**src/rtl/led_drv_pkg.sv**
```systemverilog
// led_drv_pkg: PIO word field map, PWM widths and duty-to-compare mapping
// shared by led_pwm_driver and led_pwm_channel.
// Optional build macro: LED_GAMMA_EN -- duty is mapped through GAMMA_LUT
// instead of the linear {d,d} expansion; the LUT only exists when defined.
package led_drv_pkg;

    // Channel count and field widths
    localparam int NUM_CH = 3;
    localparam int DUTY_W = 4;
    localparam int PWM_W  = 8;
    localparam int RATE_W = 4;

    // Bit positions inside the 32-bit PIO word
    localparam int EN_LSB        = 0;
    localparam int BLINK_LSB     = 4;
    localparam int DUTY_LSB      = 8;
    localparam int RATE_LSB      = 24;
    localparam int PHASE_CLR_BIT = 31;

    typedef logic [DUTY_W-1:0] duty_t;
    typedef logic [PWM_W-1:0]  pwm_t;

    // Full-scale duty: channel is held on for the whole frame
    localparam duty_t DUTY_MAX = '1;

`ifdef LED_GAMMA_EN
    // Perceptual brightness curve, indexed by duty
    localparam pwm_t GAMMA_LUT [0:15] = '{
        8'd0,   8'd1,   8'd2,   8'd4,   8'd7,   8'd11,  8'd16,  8'd23,
        8'd32,  8'd43,  8'd56,  8'd72,  8'd91,  8'd114, 8'd141, 8'd255
    };
`endif

    // Duty code to PWM compare threshold: LED is lit while pwm_cnt < threshold
    function automatic pwm_t duty_to_cmp(input duty_t duty);
`ifdef LED_GAMMA_EN
        return GAMMA_LUT[duty];
`else
        return {duty, duty};
`endif
    endfunction

endpackage

```
**src/rtl/led_pwm_channel.sv**
```systemverilog
// led_pwm_channel: one LED channel. Compares the shared PWM counter against
// the channel's duty threshold, applies enable and blink gating, and drives
// a registered active-low output (1 = dark).
// Optional build macro: LED_GAMMA_EN (selects the duty map in led_drv_pkg).
module led_pwm_channel
    import led_drv_pkg::*;
(
    input  logic  clk,
    input  logic  rst_n,
    input  logic  en,
    input  logic  blink,
    input  duty_t duty,
    input  pwm_t  pwm_cnt,
    input  logic  phase,
    output logic  led_n
);

    pwm_t cmp;
    logic on;

    // Lit decision; full-scale duty bypasses the compare so there is no
    // one-tick dark gap at pwm_cnt == 255
    always_comb begin
        cmp = duty_to_cmp(duty);
        on  = en && ((duty == DUTY_MAX) || (pwm_cnt < cmp)) && !(blink && phase);
    end

    // Register the pin drive, dark in reset
    always_ff @(posedge clk or negedge rst_n) begin
        if (!rst_n) begin
            led_n <= 1'b1;
        end else begin
            led_n <= !on;
        end
    end

endmodule

```
**src/rtl/led_pwm_driver.sv**
```systemverilog
// led_pwm_driver: drives three active-low board LEDs from the PIO output
// word with per-channel enable, 4-bit PWM brightness and blink. The word is
// sampled every cycle but only applied (shadowed) at PWM frame boundaries,
// so brightness/blink changes are glitch-free.
// Optional build macro: LED_GAMMA_EN -- gamma-corrected duty mapping.
module led_pwm_driver
    import led_drv_pkg::*;
#(
    parameter int PRESCALE = 49,
    parameter int BLINK_W  = 16
) (
    input  logic        CLK,
    input  logic        RESET_N,
    input  logic [31:0] PIO_WORD,
    output logic [2:0]  LED,
    output logic        FRAME_STROBE,
    output logic        CFG_PENDING
);

    localparam int PRESC_W = (PRESCALE > 0) ? $clog2(PRESCALE + 1) : 1;
    localparam logic [PRESC_W-1:0] PRESC_LAST = PRESC_W'(PRESCALE);

    logic [31:0]        pio_q;
    logic [31:0]        shadow;
    logic [PRESC_W-1:0] presc;
    pwm_t               pwm_cnt;
    logic [BLINK_W-1:0] blink_cnt;
    logic               tick;
    logic               frame_end;
    logic               phase;
    logic [RATE_W-1:0]  rate;

    // Tick and frame boundary decode; the frame ends on the tick that wraps pwm_cnt
    always_comb begin
        tick      = (presc == PRESC_LAST);
        frame_end = tick && (pwm_cnt == '1);
    end

    // Blink phase: blink_cnt[rate]; a rate beyond the counter width shifts
    // the select mask out entirely, so the phase reads as 0
    always_comb begin
        rate  = shadow[RATE_LSB +: RATE_W];
        phase = |(blink_cnt & (BLINK_W'(1) << rate));
    end

    // Sample the PIO word every cycle
    always_ff @(posedge CLK or negedge RESET_N) begin
        if (!RESET_N) begin
            pio_q <= '0;
        end else begin
            pio_q <= PIO_WORD;
        end
    end

    // Prescaler: counts 0..PRESCALE, one PWM tick per wrap
    always_ff @(posedge CLK or negedge RESET_N) begin
        if (!RESET_N) begin
            presc <= '0;
        end else if (tick) begin
            presc <= '0;
        end else begin
            presc <= presc + PRESC_W'(1);
        end
    end

    // PWM counter, free-running modulo 256 in ticks
    always_ff @(posedge CLK or negedge RESET_N) begin
        if (!RESET_N) begin
            pwm_cnt <= '0;
        end else if (tick) begin
            pwm_cnt <= pwm_cnt + PWM_W'(1);
        end
    end

    // Apply the sampled word and advance/clear the blink counter at frame end
    always_ff @(posedge CLK or negedge RESET_N) begin
        if (!RESET_N) begin
            shadow    <= '0;
            blink_cnt <= '0;
        end else if (frame_end) begin
            shadow    <= pio_q;
            blink_cnt <= pio_q[PHASE_CLR_BIT] ? '0 : blink_cnt + BLINK_W'(1);
        end
    end

    // Frame strobe lands on the first cycle of the new shadow; pending
    // is suppressed on the apply cycle since the shadow catches up there
    always_ff @(posedge CLK or negedge RESET_N) begin
        if (!RESET_N) begin
            FRAME_STROBE <= 1'b0;
            CFG_PENDING  <= 1'b0;
        end else begin
            FRAME_STROBE <= frame_end;
            CFG_PENDING  <= (pio_q != shadow) && !frame_end;
        end
    end

    for (genvar i = 0; i < NUM_CH; i++) begin : g_ch
        led_pwm_channel u_ch (
            .clk     (CLK),
            .rst_n   (RESET_N),
            .en      (shadow[EN_LSB + i]),
            .blink   (shadow[BLINK_LSB + i]),
            .duty    (shadow[DUTY_LSB + i*DUTY_W +: DUTY_W]),
            .pwm_cnt (pwm_cnt),
            .phase   (phase),
            .led_n   (LED[i])
        );
    end

endmodule

```
**config.mk**
```make
export PLATFORM = ihp-sg13g2
export DESIGN_NAME = led_pwm_driver
export DESIGN_NICKNAME = d
export VERILOG_FILES = /design/src/rtl/led_drv_pkg.sv /design/src/rtl/led_pwm_channel.sv /design/src/rtl/led_pwm_driver.sv
export SDC_FILE = /design/constraint.sdc
export NUM_CORES = 1
export LEC_CHECK = 0
export BUFFER_PORTS_ARGS = -buffer_cell sg13g2_buf_1
export CELL_PAD_IN_SITES_DETAIL_PLACEMENT = 1
export CELL_PAD_IN_SITES_GLOBAL_PLACEMENT = 1
export CORE_ASPECT_RATIO = 1.25
export CORE_MARGIN = 20
export CORE_UTILIZATION = 53
export CTS_BUF_LIST = sg13g2_buf_4 sg13g2_buf_8 sg13g2_buf_16
export DETAILED_ROUTE_END_ITERATION = 10
export HOLD_SLACK_MARGIN = 0.1
export PLACE_DENSITY = 0.91
export SYNTH_ARGS = -nofsm -noshare
export SYNTH_HDL_FRONTEND = slang
export SYNTH_SLANG_ARGS = --single-unit
```
**constraint.sdc**
```tcl
create_clock -name CLK -period 4 [get_ports CLK]
set_input_delay 0.8 -clock CLK [delete_from_list [all_inputs] [get_ports CLK]]
set_output_delay 0.8 -clock CLK [all_outputs]
set_load 0.02 [all_outputs]
```
==> results.md <==
Clocking:
- In this run the post-CTS setup repair buffer count came out at 0.
- Clock tree synthesis selected as its root buffer the cell sg13g2_buf_8.
- The clock passes through at most 2 buffers.
- The H-tree generated during clock tree synthesis spans 4 levels.
- The count of clock tree sinks is 99.
- TritonCTS built the clock tree.
- The number of hold buffers added after CTS was 0.
- The number of gates resized after cts is 0.
- The number of clock buffers added by TritonCTS is 17.
- The clock latency reported for the late side of the worst-skew pair is 0.30 ns.
- After clock tree synthesis, the clock-pin slew on the worst setup and hold paths is 0.03 ns.

Floorplanning:
- The core region is 15910 um2.
- For this configuration, the core starts out at a cell density of 0.5419.
- The die is 182.6 um tall.
- The number of I/O pins is 39.
- The die footprint is 28140 um2.
- Across the placement rows, the number of tap cells is 0.
- From left edge to right edge, the die measures 154.1 um.
- The number of standard-cell rows in the floorplan is 37.

Synthesis:
- The number of standard cells after synthesis is 454.
- For this run, the number of Yosys warnings is 1.
- The synthesized cell area is 8622 um2.
- The simple-gate area share of the yosys netlist is 0.1654.
- The fraction of the mapped netlist area in compound gates is 0.08203.
- The XOR/XNOR share of the synthesized area is 0.07239.
- After synthesis, the largest family of logic cells by area is simple AND/OR/NAND/NOR gates.
- The number of nets handed over by synthesis was 488.
- The mux share of post-synthesis cell area is 0.05703.
- The share of the Yosys chip area taken by registers is 0.5625.
- The average size of a mapped cell is 18.99 um2.
- The number of register bits inferred by synthesis is 99.
- The count of distinct cell types in the synthesized netlist is 32.

Status:
- The run finished, with violations left.
- The checks that failed: max-fanout violations.

Pwr:
- The reported leakage power is 399.1 nW.
- The power dissipated by switching net loads is 0.3416 mW.
- The total power per unit cell area is 240.3 nW/um2.
- The fraction of power spent switching nets is 0.1483.
- The highest ir drop seen on vdd is 2199 uV.
- The sequential fraction of design power is 0.585.
- The share of power burned in combinational logic is 0.017.
- The share of total power dissipated in the clock network is 0.398.
- Internal power comes to 1.961 mW.

Placement:
- Buffers placed on the I/O ports in this run total 38.
- The HPWL after detailed placement is 12020 um.
- The post-place setup slack is 2.039 ns.
- Routability-driven placement finished with a final weighted congestion of 0.5041.

Setup path:
- The slowest stage of the critical path is the sg13g2_nand4_1 cell.
- The largest single stage delay on the critical path is 0.36 ns.
- The critical setup path kind is flip-flop to flip-flop.
- STA puts the critical path data required time at 4.17 ns.
- Among the stages of the critical path, the cell type that occurs most often is sg13g2_buf_1.
- The maximum fanout along the worst path is 8.
- The worst setup path is launched from a flip-flop.
- Together, buffers and inverters on the worst path number 2.
- For the worst setup path, the data arrival time is 2.15 ns.
- Traced cell by cell, the critical path runs through nand3b_1 -> nor4_2 -> nand4_1 -> buf_1 -> buf_1 -> or4_1 -> o21ai_1.
- Grouping stages by cell kind, the critical path spends the most delay in simple AND/OR/NAND/NOR gates.
- The endpoint type of the worst setup path is a flip-flop.

Cells and area:
- The core utilization of the finished layout is 0.6023.
- The count of nets after finishing is 542.
- The library cell used most frequently in the layout, excluding fill and tap cells, is sg13g2_dfrbpq_1.
- Leaving out fill and tap cells, the most frequent cells in the layout are 99 x sg13g2_dfrbpq_1, 72 x sg13g2_buf_1, 42 x sg13g2_xnor2_1.
- In the final layout, the share of cells above drive strength 1 is 0.03854.
- 0 antenna diodes ended up in the layout.
- The area growth from synthesis to layout is 11.15%.

Route:
- The final route contains 3768 vias.
- The number of optimization iterations in the first detailed-route pass is 4.
- In this run, the number of DRC markers left after iteration 0 of detailed routing was 280.
- Dividing the detail-routed wire length by the instance count gives 35.38 um.
- The final wirelength is 18360 um.
- After detailed routing, the number of vias per cell comes to 7.260.
- The count of nets left with antenna violations once routing finished came out at 0.
- For this run, design rule violations remaining after detail routing come to 0.

STA:
- The part of the cycle the worst path needs is 0.4969.
- Across all setup checks in the final design, the least slack found is 2.012 ns.
- Based on the critical path, the design can be clocked at up to 503.1 MHz.
- The count of final hold-check violations was 0.
- At the pin with the least slew margin, the transition time is 0.3961 ns.
- The setup skew after layout is 0.004083 ns.
- Setup violations remaining at the end of the flow were counted as 0.
- Setup repair after global routing left no endpoint under its margin.
- The number of pins with negative max-slew slack in the final report is 0.
- The max-fanout violation count is 1.
- The worst max-slew margin expressed relative to the limit is 0.8420.
- The setup TNS is 0 ns.
- The final period demand of the worst path is 1.988 ns.

GRT:
- The number of antenna violations at the first check in global routing is 0.
- After global routing the overflow that remains totals 0.
- Across every metal layer, demand over resource in global routing totals 0.09274.
- Entering global routing, the biggest net connects 17 pins.
- The first global-routing pass estimated 28750 um of wire.
- The via count of the first global-routing pass was 3833.

Worst hold path:
- The worst min-delay path class is flip-flop to flip-flop.

Flow run:
- Across the run, the number of max-cap violations was 0.
[worst min-delay path, stage by stage (launching register included)]
cell	delay (ns)
sg13g2_dfrbpq_1	0.19
sg13g2_nand2_1	0.04
sg13g2_o21ai_1	0.05
[routing by layer]
layer   wire, um  part of all wire  up-vias  GRT usage
Metal1         -                 -     1757          -
Metal2     10300              0.56     1828     0.2687
Metal3      6721              0.37      180     0.1165
Metal4      1312             0.071        3   0.005370
Metal5        30            0.0016        -          0
[path summary, 6_finish.rpt]
path                       startpoint            to  slack, ns  depth (start not counted)
setup / recovery             presc[1]  blink_cnt[3]       2.01                          7
setup reg to reg             presc[1]  blink_cnt[3]       2.01                          7
min in group asynchronous     RESET_N      pio_q[3]       0.73                          1
max in group asynchronous     RESET_N     pio_q[27]       2.29                          5
hold / removal              pio_q[10]    shadow[10]       0.31                          2
hold reg to reg             pio_q[10]    shadow[10]       0.31                          2
[sequential cells by signal, summed over array words and instances (netlist names)]
register,cells
blink_cnt,16
g_ch.u_ch.led_n,3
presc,6
FRAME_STROBE,1
shadow,32
pwm_cnt,8
CFG_PENDING,1
pio_q,32
[power by group through the flow]
stage / sequential (mW) / combinational, mW / clock (mW)
floorplan: 1.36 / 0.0105 / 0
global placement: 1.36 / 0.0335 / 0
detailed placement: 1.36 / 0.0363 / 0
CTS: 1.35 / 0.0387 / 0.922
global route: 1.35 / 0.0424 / 0.963
finish: 1.35 / 0.0386 / 0.917
[metrics by stage]
step / area, um2 / std cells / hold slack [ns] / total power [mW]
2_1_floorplan: 8622 / 454 / 0.2704 / 1.367
3_3_place_gp: 8764 / 489 / 0.2778 / 1.390
3_5_place_dp: 8764 / 489 / 0.2939 / 1.394
4_1_cts: 9584 / 519 / 0.3110 / 2.308
5_1_grt: 9584 / 519 / 0.3244 / 2.353
6_report: 9584 / 519 / 0.3123 / 2.303
[cell families after synthesis]
| family | Yosys count |
|---|---|
| AND/OR/NAND/NOR | 151 |
| flip-flops | 99 |
| AO/OA/AOI/OAI | 72 |
| buffers and inverters | 63 |
| XOR/XNOR | 43 |
| multiplexers | 26 |
[synthesized netlist by cell type (all sizes together)]
cell type	count	share of area
dfrbpq	99	0.56
xnor2	42	0.071
o21ai	38	0.040
buf	37	0.044
nand2	28	0.024
inv	26	0.016
mux2	25	0.053
nand3	21	0.022
nand2b	19	0.020
nand4	18	0.023
a21oi	16	0.017
nor2	16	0.013
nor3	12	0.013
a22oi	11	0.014
nor2b	10	0.011
nand3b	7	0.010
nor4	7	0.011
a221oi	5	0.0084
and2	3	0.0032
a21o	2	0.0029
and3	2	0.0029
and4	2	0.0034
or2	2	0.0021
or3	2	0.0029
or4	2	0.0034
mux4	1	0.0044
xor2	1	0.0017
[layout make-up]
cell class	count	area [um2]
Timing Repair Buffer	72	522.5
Fill cell	973	6327
Sequential cell	99	4850
Clock buffer	17	749.3
Inverter	26	141.5
Multi-Input combinational cell	292	3250
Clock inverter	13	70.76
Note: power is estimated with default switching activity, not from simulation.
